File: src/rtl/vliw_pkg.sv
// Shared definitions for the VLIW front-end redirect logic.
//   NUM_LANES     - issue lanes that can resolve a branch
//   BUNDLE_BYTES  - fetch bundle size; redirect targets align to it
//   BUNDLE_MASK   - AND mask that forces an address to a bundle boundary
//   RESET_VECTOR  - architectural restart address
//   redir_state_t - redirect arbiter FSM states
package vliw_pkg;

  localparam int unsigned NUM_LANES    = 4;
  localparam int unsigned BUNDLE_BYTES = 16;
  localparam logic [31:0] BUNDLE_MASK  = ~(32'(BUNDLE_BYTES) - 32'd1);
  localparam logic [31:0] RESET_VECTOR = 32'h0040_0020;

  typedef enum logic [1:0] {
    IDLE,
    ISSUE,
    SHADOW
  } redir_state_t;

endpackage

File: src/rtl/lane_priority_enc.sv
// Combinational lowest-index selector for lane branch requests.
// The lowest lane holds the earliest instruction of the bundle.
//   valid_i     - per-lane request bits
//   grant_o     - one-hot grant of the lowest valid lane ('0 when none)
//   idx_o       - index of the granted lane (0 when none)
//   loser_cnt_o - number of valid lanes that did not win
module lane_priority_enc #(
  parameter int unsigned N     = 4,
  parameter int unsigned IDX_W = (N > 1) ? $clog2(N) : 1,
  parameter int unsigned CNT_W = $clog2(N + 1)
) (
  input  logic [N-1:0]     valid_i,
  output logic [N-1:0]     grant_o,
  output logic [IDX_W-1:0] idx_o,
  output logic [CNT_W-1:0] loser_cnt_o
);

  logic             found;
  logic [CNT_W-1:0] pop;

  always_comb begin
    grant_o = '0;
    idx_o   = '0;
    found   = 1'b0;
    pop     = '0;
    for (int unsigned i = 0; i < N; i++) begin
      pop = pop + CNT_W'(valid_i[i]);
      if (valid_i[i] && !found) begin
        grant_o[i] = 1'b1;
        idx_o      = IDX_W'(i);
        found      = 1'b1;
      end
    end
    loser_cnt_o = pop - CNT_W'(found);
  end

endmodule

File: src/rtl/branch_redirect_arbiter.sv
// Selects one redirect per window from the lane branch units and the
// external (trap/restart) source, strobes the program counter, and masks
// wrong-path lane requests for SHADOW_CYCLES cycles after each strobe.
//   clk, rst      - clock, asynchronous active-high reset
//   br_valid      - per-lane taken-branch request
//   br_target     - per-lane target, lane i in bits [32*i +: 32]
//   ext_valid     - external redirect request (accepted in every state)
//   ext_target    - external redirect address
//   branch_taken  - one-cycle redirect strobe
//   new_pc        - bundle-aligned redirect address
//   busy          - high during ISSUE and SHADOW
//   misalign_err  - sticky: an accepted target had sub-bundle bits set
//   taken_count   - accepted redirects (wraps)
//   dropped_count - discarded lane requests (wraps)
module branch_redirect_arbiter
  import vliw_pkg::*;
#(
  parameter int unsigned NUM_LANES     = vliw_pkg::NUM_LANES,
  parameter int unsigned SHADOW_CYCLES = 2
) (
  input  logic                   clk,
  input  logic                   rst,
  input  logic [NUM_LANES-1:0]   br_valid,
  input  logic [NUM_LANES*32-1:0] br_target,
  input  logic                   ext_valid,
  input  logic [31:0]            ext_target,
  output logic                   branch_taken,
  output logic [31:0]            new_pc,
  output logic                   busy,
  output logic                   misalign_err,
  output logic [31:0]            taken_count,
  output logic [31:0]            dropped_count
);

  localparam int unsigned IDX_W = (NUM_LANES > 1) ? $clog2(NUM_LANES) : 1;
  localparam int unsigned CNT_W = $clog2(NUM_LANES + 1);

  redir_state_t     state_q, state_d;
  logic [2:0]       shadow_q, shadow_d;
  logic             taken_q, taken_d;
  logic [31:0]      pc_q, pc_d;
  logic             busy_q, busy_d;
  logic             mis_q, mis_d;
  logic [31:0]      tcnt_q, tcnt_d;
  logic [31:0]      dcnt_q, dcnt_d;

  logic [NUM_LANES-1:0] grant;
  logic [IDX_W-1:0]     win_idx;
  logic [CNT_W-1:0]     loser_cnt;
  logic                 lane_any;
  logic [CNT_W-1:0]     pop_all;
  logic [31:0]          tgt_arr [NUM_LANES];
  logic [31:0]          lane_tgt;

  logic                 accept;
  logic [31:0]          acc_tgt;
  logic [CNT_W-1:0]     drop;

  lane_priority_enc #(
    .N     (NUM_LANES),
    .IDX_W (IDX_W),
    .CNT_W (CNT_W)
  ) u_prio (
    .valid_i     (br_valid),
    .grant_o     (grant),
    .idx_o       (win_idx),
    .loser_cnt_o (loser_cnt)
  );

  assign lane_any = |grant;
  // Winner plus losers gives every requesting lane, used when all are dropped.
  assign pop_all  = loser_cnt + CNT_W'(lane_any);

  always_comb begin
    for (int unsigned i = 0; i < NUM_LANES; i++) begin
      tgt_arr[i] = br_target[32*i +: 32];
    end
    lane_tgt = tgt_arr[win_idx];
  end

  always_comb begin
    state_d  = state_q;
    shadow_d = shadow_q;
    accept   = 1'b0;
    acc_tgt  = '0;
    drop     = '0;

    case (state_q)
      IDLE: begin
        if (ext_valid) begin
          accept  = 1'b1;
          acc_tgt = ext_target;
          drop    = pop_all;
          state_d = ISSUE;
        end else if (lane_any) begin
          accept  = 1'b1;
          acc_tgt = lane_tgt;
          drop    = loser_cnt;
          state_d = ISSUE;
        end
      end
      ISSUE: begin
        drop = pop_all;
        if (ext_valid) begin
          accept  = 1'b1;
          acc_tgt = ext_target;
          state_d = ISSUE;
        end else begin
          shadow_d = 3'(SHADOW_CYCLES);
          state_d  = SHADOW;
        end
      end
      SHADOW: begin
        drop = pop_all;
        if (ext_valid) begin
          accept  = 1'b1;
          acc_tgt = ext_target;
          state_d = ISSUE;
        end else begin
          shadow_d = shadow_q - 3'd1;
          if (shadow_q <= 3'd1) begin
            state_d = IDLE;
          end
        end
      end
      default: state_d = IDLE;
    endcase

    pc_d   = pc_q;
    mis_d  = mis_q;
    tcnt_d = tcnt_q;
    if (accept) begin
      pc_d   = acc_tgt & BUNDLE_MASK;
      mis_d  = mis_q | (|(acc_tgt & ~BUNDLE_MASK));
      tcnt_d = tcnt_q + 32'd1;
    end
    dcnt_d = dcnt_q + 32'(drop);

    // Outputs are registered copies of the next state's decode.
    taken_d = (state_d == ISSUE);
    busy_d  = (state_d != IDLE);
  end

  always_ff @(posedge clk or posedge rst) begin
    if (rst) begin
      state_q  <= IDLE;
      shadow_q <= '0;
      taken_q  <= 1'b0;
      pc_q     <= '0;
      busy_q   <= 1'b0;
      mis_q    <= 1'b0;
      tcnt_q   <= '0;
      dcnt_q   <= '0;
    end else begin
      state_q  <= state_d;
      shadow_q <= shadow_d;
      taken_q  <= taken_d;
      pc_q     <= pc_d;
      busy_q   <= busy_d;
      mis_q    <= mis_d;
      tcnt_q   <= tcnt_d;
      dcnt_q   <= dcnt_d;
    end
  end

  assign branch_taken  = taken_q;
  assign new_pc        = pc_q;
  assign busy          = busy_q;
  assign misalign_err  = mis_q;
  assign taken_count   = tcnt_q;
  assign dropped_count = dcnt_q;

endmodule
File: config.mk
export PLATFORM = ihp-sg13g2
export DESIGN_NAME = branch_redirect_arbiter
export DESIGN_NICKNAME = d
export VERILOG_FILES = /design/src/rtl/vliw_pkg.sv /design/src/rtl/lane_priority_enc.sv /design/src/rtl/branch_redirect_arbiter.sv
export SDC_FILE = /design/constraint.sdc
export NUM_CORES = 1
export LEC_CHECK = 0
export BUFFER_PORTS_ARGS = -buffer_cell sg13g2_buf_2
export CORE_MARGIN = 20
export CORE_UTILIZATION = 39
export CTS_BUF_LIST = sg13g2_buf_8
export CTS_CLUSTER_SIZE = 7
export DETAILED_ROUTE_END_ITERATION = 8
export GPL_TIMING_DRIVEN = 1
export PLACE_DENSITY_LB_ADDON = 0.25
export SYNTH_ARGS = -nofsm -noshare
export SYNTH_HDL_FRONTEND = slang
export SYNTH_SLANG_ARGS = --single-unit
File: constraint.sdc
create_clock -name clk -period 2.3 [get_ports clk]
set_input_delay 0.345 -clock clk [delete_from_list [all_inputs] [get_ports clk]]
set_output_delay 0.345 -clock clk [all_outputs]
set_load 0.05 [all_outputs]
File: ihp-sg13g2_excerpts/config.mk
# From ihp-sg13g2/config.mk (excerpt)
# A value set with ?= is a default, which the design's own settings replace.
export DONT_USE_CELLS += \
sg13g2_lgcp_1 \
sg13g2_sighold \
sg13g2_slgcp_1 \
sg13g2_dfrbp_2
export MIN_ROUTING_LAYER    ?= Metal2
export MAX_ROUTING_LAYER    ?= Metal5
File: ihp-sg13g2_excerpts/tech.lef
# From ihp-sg13g2/lef/sg13g2_tech.lef (excerpt)
LAYER Metal2
  TYPE ROUTING ;
  DIRECTION VERTICAL ;
  PITCH 0.48 ;
  WIDTH 0.20 ;
END Metal2
LAYER Metal3
  TYPE ROUTING ;
  DIRECTION HORIZONTAL ;
  PITCH 0.42 ;
  WIDTH 0.20 ;
END Metal3
LAYER Metal4
  TYPE ROUTING ;
  DIRECTION VERTICAL ;
  PITCH 0.48 ;
  WIDTH 0.20 ;
END Metal4
LAYER Metal5
  TYPE ROUTING ;
  DIRECTION HORIZONTAL ;
  PITCH 0.42 ;
  WIDTH 0.20 ;
END Metal5
# From ihp-sg13g2/lef/sg13g2_stdcell.lef (excerpt)
SITE CoreSite
  CLASS CORE ;
  SIZE 0.48 BY 3.78 ;
END CoreSite
File: ihp-sg13g2_excerpts/setRC.tcl
# From ihp-sg13g2/setRC.tcl (excerpt)
# kohm/um and pF/um, for estimates until the routed wires are extracted.
set_layer_rc -layer Metal2 -resistance 2.53519E-03 -capacitance 1.69121E-04
set_layer_rc -layer Metal3 -resistance 1.54329E-03 -capacitance 1.82832E-04
set_layer_rc -layer Metal4 -resistance 6.31424E-04 -capacitance 1.66454E-04
set_layer_rc -layer Metal5 -resistance 6.84051E-04 -capacitance 8.57431E-05
set_wire_rc -signal -resistance 2.07259E-03 -capacitance 1.73072E-04
set_wire_rc -clock -resistance 2.48603E-03 -capacitance 1.44812E-04
File: ihp-sg13g2_excerpts/cells.lib
/* An excerpt, not the whole library; the values are those that the flow read. It holds, for a
   selection of cell families, the type with the most total area after synthesis of the first run.
   Some cells of the worst setup path after synthesis of the first run are included. Delay tables
   are given for some arcs of that path, cut to the rows and columns near its slews and loads. Of an
   arc's conditions, only those that set its delay on the path are kept. The other tables are
   samples, cut to their first index points. Other cells, attributes and tables are omitted. */
/* ihp-sg13g2/lib/sg13g2_stdcell_typ_1p20V_25C.lib */
library (sg13g2_stdcell_typ_1p20V_25C) {
  delay_model : table_lookup;
  capacitive_load_unit (1,pf);
  leakage_power_unit : "1pW";
  time_unit : "1ns";
  voltage_unit : "1V";
  nom_temperature : 25;
  nom_voltage : 1.2;
  operating_conditions (sg13g2_stdcell_typ_1p20V_25C) {
    process : 1;
    temperature : 25;
    voltage : 1.2;
  }
  power_lut_template (POWER_7x7ds1) {
    variable_1 : input_transition_time;
    variable_2 : total_output_net_capacitance;
  }
  lu_table_template (TIMING_DELAY_7x7ds1) {
    variable_1 : input_net_transition;
    variable_2 : total_output_net_capacitance;
  }
  power_lut_template (passive_POWER_7x1ds1) {
    variable_1 : input_transition_time;
  }
  cell (sg13g2_a221oi_1) {
    area : 14.5152;
    pin (Y) {
      direction : "output";
      function : "!((A1*A2)+(B1*B2)+C1)";
      max_capacitance : 0.3;
      timing () {
        related_pin : "A2";
        timing_sense : negative_unate;
        timing_type : combinational;
        when : "(A1 * B1 * !B2 * !C1)";
        cell_rise (TIMING_DELAY_7x7ds1) {
          index_1 ("0.0186, 0.0966");
          index_2 ("0.001, 0.0234");
          values ( \
            "0.118621, 0.318279", \
            "0.148888, 0.349803" \
          );
        }
      }
    }
    pin (A1) {
      direction : "input";
      capacitance : 0.00296655;
      rise_capacitance : 0.00294125;
      fall_capacitance : 0.00299185;
    }
    pin (A2) {
      direction : "input";
      capacitance : 0.00300247;
      rise_capacitance : 0.00305076;
      fall_capacitance : 0.00295419;
    }
    pin (B1) {
      direction : "input";
      capacitance : 0.00292453;
      rise_capacitance : 0.00291621;
      fall_capacitance : 0.00293285;
    }
    pin (B2) {
      direction : "input";
      capacitance : 0.00302059;
      rise_capacitance : 0.00308525;
      fall_capacitance : 0.00295594;
    }
    pin (C1) {
      direction : "input";
      capacitance : 0.0028559;
      rise_capacitance : 0.00293337;
      fall_capacitance : 0.00277843;
    }
  }
  cell (sg13g2_buf_2) {
    area : 9.072;
    pin (X) {
      direction : "output";
      function : "A";
      max_capacitance : 0.6;
      timing () {
        related_pin : "A";
        timing_sense : positive_unate;
        timing_type : combinational;
        cell_rise (TIMING_DELAY_7x7ds1) {
          index_1 ("0.0186, 0.0966, 0.174, 0.3294");
          index_2 ("0.001, 0.0468, 0.078");
          values ( \
            "0.0560683, 0.126202, 0.169967", \
            "0.0935084, 0.164723, 0.20844", \
            "0.117733, 0.190429, 0.234213", \
            "0.152792, 0.229717, 0.272788" \
          );
        }
      }
    }
    pin (A) {
      direction : "input";
      capacitance : 0.00261926;
      rise_capacitance : 0.002663;
      fall_capacitance : 0.00257552;
    }
  }
  cell (sg13g2_buf_4) {
    area : 14.5152;
    pin (X) {
      direction : "output";
      function : "A";
      max_capacitance : 1.2;
      timing () {
        related_pin : "A";
        timing_sense : positive_unate;
        timing_type : combinational;
        cell_fall (TIMING_DELAY_7x7ds1) {
          index_1 ("0.0966, 0.174");
          index_2 ("0.001, 0.0936");
          values ( \
            "0.0998451, 0.165055", \
            "0.124525, 0.191821" \
          );
        }
      }
    }
    pin (A) {
      direction : "input";
      capacitance : 0.00370215;
      rise_capacitance : 0.0038592;
      fall_capacitance : 0.00354511;
    }
  }
  cell (sg13g2_dfrbpq_1) {
    area : 48.9888;
    cell_leakage_power : 510.516;
    pin (Q) {
      direction : "output";
      function : "IQ";
      max_capacitance : 0.3;
    }
    pin (CLK) {
      direction : "input";
      capacitance : 0.00276968;
      rise_capacitance : 0.00296935;
      fall_capacitance : 0.00253673;
      internal_power () {
        rise_power (passive_POWER_7x1ds1) {
          index_1 ("0.0186, 0.0966, 0.174");
          values ( \
            "0.0110468, 0.0106605, 0.0106869" \
          );
        }
      }
    }
    pin (D) {
      direction : "input";
      capacitance : 0.00141962;
      rise_capacitance : 0.00140953;
      fall_capacitance : 0.00142972;
    }
    pin (RESET_B) {
      direction : "input";
      capacitance : 0.00508666;
      rise_capacitance : 0.00509659;
      fall_capacitance : 0.00507838;
    }
    ff (IQ,IQN) {
      clear : "RESET_B'";
      clocked_on : "CLK";
      next_state : "D";
    }
  }
  cell (sg13g2_mux4_1) {
    area : 38.1024;
    cell_leakage_power : 464.975;
    pin (X) {
      direction : "output";
      function : "(A0*(!S0*!S1))+(A1*(S0*!S1))+(A2*(!S0*S1))+(A3*(S0*S1))";
      max_capacitance : 0.3;
      internal_power () {
        related_pin : "S1";
        rise_power (POWER_7x7ds1) {
          index_1 ("0.0186, 0.0966");
          index_2 ("0.001, 0.0234, 0.039");
          values ( \
            "0.00743647, 0.00773567, 0.00778137", \
            "0.00772987, 0.00809227, 0.00811607" \
          );
        }
      }
    }
    pin (A0) {
      direction : "input";
      capacitance : 0.0027824;
      rise_capacitance : 0.00282588;
      fall_capacitance : 0.00273892;
    }
    pin (A1) {
      direction : "input";
      capacitance : 0.00275974;
      rise_capacitance : 0.00280055;
      fall_capacitance : 0.00271894;
    }
    pin (A2) {
      direction : "input";
      capacitance : 0.00278105;
      rise_capacitance : 0.0028228;
      fall_capacitance : 0.0027393;
    }
    pin (A3) {
      direction : "input";
      capacitance : 0.00284281;
      rise_capacitance : 0.00288339;
      fall_capacitance : 0.00280222;
    }
    pin (S0) {
      direction : "input";
      capacitance : 0.00824878;
      rise_capacitance : 0.00983066;
      fall_capacitance : 0.0066669;
    }
    pin (S1) {
      direction : "input";
      capacitance : 0.00501805;
      rise_capacitance : 0.0050733;
      fall_capacitance : 0.0049628;
    }
  }
  cell (sg13g2_nand4_1) {
    area : 10.8864;
    pin (Y) {
      direction : "output";
      function : "!(A*B*C*D)";
      max_capacitance : 0.3;
      timing () {
        related_pin : "D";
        timing_sense : negative_unate;
        timing_type : combinational;
        cell_fall (TIMING_DELAY_7x7ds1) {
          index_1 ("0.174, 0.3294");
          index_2 ("0.001, 0.0234");
          values ( \
            "0.1265, 0.313436", \
            "0.15249, 0.354015" \
          );
        }
      }
    }
    pin (A) {
      direction : "input";
      capacitance : 0.00287103;
      rise_capacitance : 0.00290247;
      fall_capacitance : 0.00283958;
    }
    pin (B) {
      direction : "input";
      capacitance : 0.00301034;
      rise_capacitance : 0.00310698;
      fall_capacitance : 0.00291369;
    }
    pin (C) {
      direction : "input";
      capacitance : 0.00302907;
      rise_capacitance : 0.00313842;
      fall_capacitance : 0.00291972;
    }
    pin (D) {
      direction : "input";
      capacitance : 0.00299934;
      rise_capacitance : 0.00312127;
      fall_capacitance : 0.00287742;
    }
  }
  cell (sg13g2_nor4_2) {
    area : 21.7728;
    pin (Y) {
      direction : "output";
      function : "!(A+B+C+D)";
      max_capacitance : 0.6;
      timing () {
        related_pin : "B";
        timing_sense : negative_unate;
        timing_type : combinational;
        cell_rise (TIMING_DELAY_7x7ds1) {
          index_1 ("0.0186, 0.0966");
          index_2 ("0.001, 0.0468");
          values ( \
            "0.106402, 0.381209", \
            "0.131772, 0.407908" \
          );
        }
      }
    }
    pin (A) {
      direction : "input";
      capacitance : 0.00575888;
      rise_capacitance : 0.00569235;
      fall_capacitance : 0.0058254;
    }
    pin (B) {
      direction : "input";
      capacitance : 0.00571716;
      rise_capacitance : 0.00569981;
      fall_capacitance : 0.0057345;
    }
    pin (C) {
      direction : "input";
      capacitance : 0.00567206;
      rise_capacitance : 0.00570015;
      fall_capacitance : 0.00564397;
    }
    pin (D) {
      direction : "input";
      capacitance : 0.00553397;
      rise_capacitance : 0.00571868;
      fall_capacitance : 0.00534926;
    }
  }
  cell (sg13g2_o21ai_1) {
    area : 9.072;
    cell_leakage_power : 126.64;
    pin (Y) {
      direction : "output";
      function : "!((A1+A2)*B1)";
      max_capacitance : 0.3;
    }
    pin (A1) {
      direction : "input";
      capacitance : 0.00337155;
      rise_capacitance : 0.00346418;
      fall_capacitance : 0.00327892;
    }
    pin (A2) {
      direction : "input";
      capacitance : 0.0033406;
      rise_capacitance : 0.00352754;
      fall_capacitance : 0.00315366;
    }
    pin (B1) {
      direction : "input";
      capacitance : 0.00320963;
      rise_capacitance : 0.00329962;
      fall_capacitance : 0.00311964;
    }
  }
  cell (sg13g2_or2_1) {
    area : 9.072;
    pin (X) {
      direction : "output";
      function : "(A+B)";
      max_capacitance : 0.3;
      timing () {
        related_pin : "A";
        timing_sense : positive_unate;
        timing_type : combinational;
        cell_fall (TIMING_DELAY_7x7ds1) {
          index_1 ("0.0186, 0.0966");
          index_2 ("0.001, 0.0234, 0.039");
          values ( \
            "0.0927283, 0.157376, 0.193404", \
            "0.122088, 0.187558, 0.223618" \
          );
        }
      }
    }
    pin (A) {
      direction : "input";
      capacitance : 0.00246875;
      rise_capacitance : 0.0024593;
      fall_capacitance : 0.00247819;
    }
    pin (B) {
      direction : "input";
      capacitance : 0.00229712;
      rise_capacitance : 0.00234896;
      fall_capacitance : 0.00224527;
    }
  }
  cell (sg13g2_xnor2_1) {
    area : 14.5152;
    cell_leakage_power : 194.767;
    pin (Y) {
      direction : "output";
      function : "!(A^B)";
      max_capacitance : 0.3;
      timing () {
        related_pin : "B";
        timing_sense : positive_unate;
        timing_type : combinational;
        when : "A";
        cell_fall (TIMING_DELAY_7x7ds1) {
          index_1 ("0.0966, 0.174");
          index_2 ("0.001, 0.0234, 0.039");
          values ( \
            "0.103958, 0.197621, 0.261463", \
            "0.124748, 0.219568, 0.283388" \
          );
        }
      }
    }
    pin (A) {
      direction : "input";
      capacitance : 0.00562179;
      rise_capacitance : 0.00565498;
      fall_capacitance : 0.0055886;
    }
    pin (B) {
      direction : "input";
      capacitance : 0.00508831;
      rise_capacitance : 0.00510961;
      fall_capacitance : 0.00506701;
    }
  }
}
## Use of the excerpt's cells after synthesis of the first run

Cells by type:

| cell type | number | total area (um^2) |
|---|---|---|
| dfrbpq_1 | 99 | 4849.9 |
| mux4_1 | 29 | 1105.0 |
| xnor2_1 | 53 | 769.3 |
| o21ai_1 | 40 | 362.9 |
| nand4_1 | 15 | 163.3 |
| buf_2 | 7 | 63.5 |
| or2_1 | 5 | 45.4 |
| a221oi_1 | 3 | 43.5 |
| buf_4 | 3 | 43.5 |
| nor4_2 | 2 | 43.5 |
| types not in the excerpt (19) | 255 | 2370.2 |
| total | 511 | 9860.1 |

## Cell delays on the worst setup path before layout of the first run

OpenSTA, ideal clock, no wires.

- Kind: input -> register
- Arrival at the input port: 0.3450 ns

Arc by arc:

| cell type | pins | edge in and out | slew at the input (ns) | fanout | load capacitance (pF) | arc delay (ns) | arrival at the output (ns) |
|---|---|---|---|---|---|---|---|
| buf_8 | A to X | fall to fall | 0.0000 | 6 | 0.0193 | 0.0606 | 0.4056 |
| xnor2_1 | A to Y | fall to fall | 0.0222 | 3 | 0.0110 | 0.1159 | 0.5215 |
| xnor2_1 | A to Y | fall to fall | 0.0837 | 2 | 0.0047 | 0.1170 | 0.6385 |
| or2_1 | A to X | fall to fall | 0.0571 | 2 | 0.0060 | 0.1218 | 0.7602 |
| a221oi_1 | A2 to Y | fall to rise | 0.0378 | 1 | 0.0027 | 0.1409 | 0.9012 |
| buf_2 | A to X | rise to rise | 0.1068 | 5 | 0.0181 | 0.1234 | 1.0245 |
| a221oi_1 | A2 to Y | rise to fall | 0.0511 | 1 | 0.0036 | 0.0806 | 1.1051 |
| buf_4 | A to X | fall to fall | 0.1164 | 5 | 0.0196 | 0.1194 | 1.2245 |
| nor4_2 | B to Y | fall to rise | 0.0332 | 7 | 0.0238 | 0.2483 | 1.4727 |
| nand4_1 | D to Y | rise to fall | 0.2675 | 1 | 0.0051 | 0.1777 | 1.6504 |
| xnor2_1 | B to Y | fall to fall | 0.1280 | 1 | 0.0014 | 0.1142 | 1.7646 |

- Arrival time: 1.7646 ns
- Data required time: 2.1699 ns
- Setup slack: 0.4053 ns

==> reports/results.ini, run 1 <==
[status]
outcome=finished, violations left
violations=fanout limit

[detailed_routing]
routed_via_density=5.82
dr.pass1.iters=4
drc_errors=0
wire_per_inst_um=31.0
drt_iter0_markers=171
drt-total-wl_um=25200
vias=4739
drtAntennaViolNets=0

[clock_tree]
clk_latency_ns=0.23
clockBufferDepth=2
cts_root_buf=buf_8
cts_buffers=17
cts_setup_buffers=0
ctsResizeCount=0
path_clk_slew_ns=0.03
cts_max_level=4
postCtsHoldBufs=0
cts_sinks=99
cts_tree=done

[hold_path]
min_from=dropped_count[31]
holdCritPathClass=register to register
holdPathEnd=dropped_count[31]
whs_path_depth=1

[global_routing]
grt_max_degree=17
use_metal3_pct=14.1
track_usage_pct=8.43
grt_antenna_before_repair=0
grt_use_metal4_pct=0.260
globalRoutemetal2Util_pct=20.0
grt_pass1_wl_um=37500
busiest_layer=Metal2
grt_overflow_total=0
grt_pass1_vias=5195

[critical_path]
rr_worst_depth=10
reg2reg_slack_ns=0.34
required_ns=2.40
cp_max_fo=8
rr_startpoint=state_q[0]
arrival_ns=2.06
path_class=register to register
worstReg2RegEnd=dropped_count[8]
end_kind=register
start_kind=register

[cells_and_area]
final_common_cell=buf_2
layout_common_cells=buf_2, dfrbpq_1, xnor2_1
final_util_pct=51.9
layout-drive-gt1-share_pct=35.0
fin_nets=970
syn_to_final_growth_pct=29.2
antennaDiodeCount=0

[logic_synthesis]
synth_cell_types=29
synth-xor-area-share_pct=10.2
ys_ff_latch=99
synth_top_area_cell=dfrbpq_1
muxShareOfSynthArea_pct=11.2
synth_comb_area_leader=simple AND/OR/NAND/NOR gates
synth_top_area_share_pct=49.2
seq_area_frac_synth_pct=49.2
synth-simple-area-share_pct=14.4
synthesis.area_sq_mm=0.00986
synth_compound_area_share_pct=10.6
syn_area_per_cell_sq_um=19.3
syn_inst=511
synth_area_leaders=dfrbpq_1, mux4_1, xnor2_1
yosys_warnings=1

[timing]
rsz0062_at_grt=false
slew_violations=0
clock.fmax_mhz=511
max_slew.worst_pin.slew_ns=0.440
finalHoldViolations=0
relSlewSlack_pct=82.4
period_share_pct=85.2
hold_ws_ns=0.277
tns_ns=0
fin_crit_ns=1.96
drv_fanout=1
finalSetupViolations=0
fin_skew_ns=0.00251

[floorplanning]
rows=41
die_area_sq_mm=0.0396
initial_utilization_pct=40.2
taps=0
core_sq_mm=0.0245
fp.dieW_um=199
floorplan.io_pins=266
die_h_um=199

[power]
peakVddDrop_v=0.00881
powerDensity_mw_per_mm2=425
p_leak_nw=813
power_w=0.00541

[placement]
dp_hpwl_um=21100
place_congestion=0.669
portBuffers=261

[job]
maxCapViolCount=0

-- synth_stat cells --
master / count
dfrbpq_1: 99
xnor2_1: 53
o21ai_1: 40
and2_1: 33
nand2_1: 33
a22oi_1: 32
mux4_1: 29
buf_1: 27
a21oi_1: 26
nand3_1: 19
inv_1: 16
xor2_1: 16
nand4_1: 15
nor2_1: 15
nor3_1: 11
and3_1: 8
buf_2: 7
nor4_1: 5
or2_1: 5
a21o_1: 4
a221oi_1: 3
and4_1: 3
buf_4: 3
buf_8: 2
nor4_2: 2
or4_1: 2
nand2b_1: 1
nor2b_1: 1
tielo: 1
-- state kept, by name (all words and copies together) (netlist names) --
signal	cells
misalign_err	1
taken_count	32
state_q	2
shadow_q	3
busy	1
dropped_count	32
new_pc	28
-- routing by layer --
layer / routed length, um / vias up
Metal5: 0 / -
Metal1: - / 2532
Metal2: 12900 / 2143
Metal3: 11900 / 64
Metal4: 449 / 0
-- how the worst max path moves through the flow --
stage                start           endpoint  slack [ns]  cells after the start
2_1_floorplan          rst               busy        0.04                      1
4_1_cts         state_q[0]   dropped_count[8]        0.31                     10
6_report        state_q[0]   dropped_count[8]        0.34                     10
5_1_grt         state_q[0]   dropped_count[8]        0.04                     10
3_3_place_gp   br_valid[3]   dropped_count[8]        0.26                     12
3_5_place_dp   br_valid[3]  dropped_count[23]        0.18                     10
-- where the power goes --
group | total [W] | internal, W | switching [W]
clock | 0.000990 | 0.000556 | 0.000434
combinational | 0.00147 | 0.000518 | 0.000953
sequential | 0.00295 | 0.00275 | 0.000200
total | 0.00541 | 0.00383 | 0.00159
-- cell families after synthesis --
| kind of cell | Yosys count |
|---|---|
| muxes | 29 |
| and+or+nand+nor | 153 |
| DFF | 99 |
| other | 1 |
| xor gates and xnor gates | 69 |
| AOI/OAI and AO/OA | 105 |
| buffers and inverters | 55 |
-- critical path: stages, from the launching register on --
cell and delay [ns]:
dfrbpq_1 0.25, buf_1 0.19, inv_1 0.14, nor2_1 0.23
nor3_1 0.14, nor3_1 0.33, nor3_1 0.15, buf_1 0.16
buf_1 0.11, nand2_1 0.05, xnor2_1 0.08
-- cell type report --
class | instances | area (sq um)
fillers | 1402 | 11800
flip-flops and latches | 99 | 4850
multi-input cells | 356 | 4570
repair buffers | 309 | 2740
clock buffers | 17 | 401
inverters | 16 | 87.1
clock inverters | 13 | 70.8
tie cells | 4 | 29.0
-- metrics by stage --
stage               setup slack, ns  cell area, sq um  std cells
detailed placement            0.184             12300        784
finish                        0.341             12700        814
global placement              0.260             12300        784
global route                 0.0425             12700        814
floorplan                    0.0421              9880        514
CTS                           0.308             12700        814
Note: power is estimated with default switching activity, not from simulation.
==> inputs of run 2 (changes only) <==
--- a/config.mk
+++ b/config.mk
@@ -6,6 +6,7 @@
 export NUM_CORES = 1
 export LEC_CHECK = 0
 export BUFFER_PORTS_ARGS = -buffer_cell sg13g2_buf_2
+export CORE_ASPECT_RATIO = 1.75
 export CORE_MARGIN = 20
 export CORE_UTILIZATION = 39
 export CTS_BUF_LIST = sg13g2_buf_8
@@ -15,4 +16,5 @@
 export PLACE_DENSITY_LB_ADDON = 0.25
 export SYNTH_ARGS = -nofsm -noshare
 export SYNTH_HDL_FRONTEND = slang
+export SYNTH_HIERARCHICAL = 1
 export SYNTH_SLANG_ARGS = --single-unit
==> run 2 against run 1 <==
  * Die area increased by 4.7%
  * The flow still finishes with violations (fanout limit)
  * Critical path depth grew 1
  * Largest cell class is now multi-input gates
  * Synthesized area is 4.3% higher
  * Routed wire length rose by 5.0%
  * Non-clock buffer count up 14
==> reports/results.ini, run 2 <==
[critical_path]
start_kind=input port
end_kind=register
path_class=input port to register
required_ns=2.40
reg2reg_slack_ns=0.50
rr_startpoint=state_q[0]
worstReg2RegEnd=dropped_count[15]
rr_worst_depth=8
arrival_ns=2.10
cp_max_fo=8

[timing]
fin_skew_ns=0.00551
max_slew.worst_pin.slew_ns=0.450
finalHoldViolations=0
rsz0062_at_grt=false
relSlewSlack_pct=82.0
clock.fmax_mhz=501
tns_ns=0
fin_crit_ns=2.00
finalSetupViolations=0
drv_fanout=1
period_share_pct=86.8
slew_violations=0

[clock_tree]
cts_sinks=99
cts_buffers=17
path_clk_slew_ns=0.03
ctsResizeCount=0
clockBufferDepth=2
clk_latency_ns=0.23
postCtsHoldBufs=0
cts_root_buf=buf_8
cts_max_level=4
cts_setup_buffers=0
cts_tree=done

[detailed_routing]
wl_metal3_um=14100
routed_via_density=5.82
drtAntennaViolNets=0
wl_metal4_um=771
drt-total-wl_um=26500
dr.pass1.iters=4
drc_errors=0
wl_metal2_um=11600
vias=5079
drt_iter0_markers=245
wire_per_inst_um=30.4

[logic_synthesis]
yosys_warnings=4
synth-main-ff-cell=dfrbpq_1
syn_area_per_cell_sq_um=18.4
synth.most_common_cell=dfrbpq_1
synth_top_area_cell=dfrbpq_1
synth_top_area_share_pct=47.1
synth_cell_types=33
yosys-top-cells-count=dfrbpq_1, nand2_1, a21oi_1
synth_area_leaders=dfrbpq_1, mux4_1, xnor2_1
syn_inst=558
synthesis.area_sq_mm=0.0103
ys_ff_latch=99
seq_area_frac_synth_pct=47.1

[power]
powerDensity_mw_per_mm2=414
p_leak_nw=866
peakVddDrop_v=0.00596

[global_routing]
grt_pass1_vias=5427
grt_antenna_before_repair=0
grt_overflow_total=0
track_usage_pct=8.52
grt_pass1_wl_um=39100
grt_max_degree=17

[cells_and_area]
syn_to_final_growth_pct=28.6
fill_cells=1504
layout-drive-gt1-share_pct=34.2
fin_nets=1029
final_util_pct=51.1
multi_input_comb_area_sq_mm=0.00491
layout_common_cells=buf_2, dfrbpq_1, nand2_1
seqCellArea_sq_mm=0.00485
final_common_cell=buf_2
antennaDiodeCount=0

[floorplanning]
rows=56
fp.dieW_um=163
floorplan.io_pins=266
taps=0
die_area_sq_mm=0.0415
initial_utilization_pct=39.7
core_sq_mm=0.0259
die_h_um=255

[placement]
place_congestion=0.724
dp_hpwl_um=22500
portBuffers=261

[hold_path]
holdCritPathClass=register to register
holdPathEnd=taken_count[31]
min_from=taken_count[31]
whs_path_depth=1

[status]
outcome=finished, violations left
violations=fanout limit

[job]
maxCapViolCount=0

run 2: changes by cell type in the layout (fill, tap and decap cells not counted), sizes merged, moves of 4 or more:
cell   previous run  this run
xnor2            53        37
and2             33        37
nor4              7        20
nand2            33        58
nor3             11        15
buf             326       340
a22oi            32         5
xor2             16        29
inv              29        35
a21oi            26        42
run 2: through the flow:
step	hold WS (ns)	std cells	cell area, sq um	power [W]	setup slack (ns)
6_report	0.279	873	13200	0.00547	0.302
4_1_cts	0.287	873	13200	0.00552	0.343
5_1_grt	0.298	873	13200	0.00570	0.138
2_1_floorplan	0.282	561	10300	0.00406	0.0421
3_3_place_gp	0.270	842	12700	0.00449	0.190
3_5_place_dp	0.275	843	12800	0.00452	0.102
run 2: where the power goes:
| group | total (W) | internal (W) | switching, W |
|---|---|---|---|
| logic | 0.00156 | 0.000542 | 0.00102 |
| clock network | 0.000988 | 0.000556 | 0.000432 |
| registers | 0.00293 | 0.00274 | 0.000184 |
run 2: routing by layer:
| metal | track usage [%] | up-vias | share of wire [%] |
|---|---|---|---|
| Metal4 | 0.446 | 3 | 2.9 |
| Metal1 | - | 2686 | - |
| Metal5 | 0 | - | 0.068 |
| Metal3 | 15.9 | 95 | 53 |
| Metal2 | 17.8 | 2295 | 44 |
run 2: worst max path at each step:
stage | from | to | depth (start not counted)
after detailed placement | br_valid[0] | dropped_count[14] | 11
after global routing | br_valid[0] | dropped_count[14] | 11
after floorplan | rst | busy | 1
final | br_valid[0] | dropped_count[15] | 11
after CTS | br_valid[0] | dropped_count[15] | 11
after global placement | br_valid[1] | dropped_count[7] | 13
run 2: cell type report:
class                           instances  area share (%)
Tie cell                                5           0.274
Timing Repair Buffer                  323            21.5
Clock inverter                         13           0.535
Inverter                               22           0.905
Clock buffer                           17            3.03
Sequential cell                        99            36.7
Multi-Input combinational cell        394            37.1
run 2: logic make-up (layout without fill, tap and decap cells):
| family | count (synthesis) | after routing | share of synthesized area (%) |
|---|---|---|---|
| AOI/OAI and AO/OA | 96 | 96 | 8.90 |
| xor gates and xnor gates | 66 | 66 | 9.31 |
| buffers and inverters | 63 | 375 | 5.03 |
| DFF | 99 | 99 | 47.1 |
| muxes | 29 | 29 | 10.7 |
| other | 2 | 5 | 0.141 |
| and+or+nand+nor | 203 | 203 | 18.7 |
run 2: worst max-delay path, stage by stage:
cell	delay, ns
buf_2	0.08
buf_1	0.10
nor3_1	0.14
or4_1	0.21
nand2_1	0.10
a221oi_1	0.22
and3_1	0.22
a221oi_1	0.13
buf_1	0.18
nor4_1	0.22
xor2_1	0.15
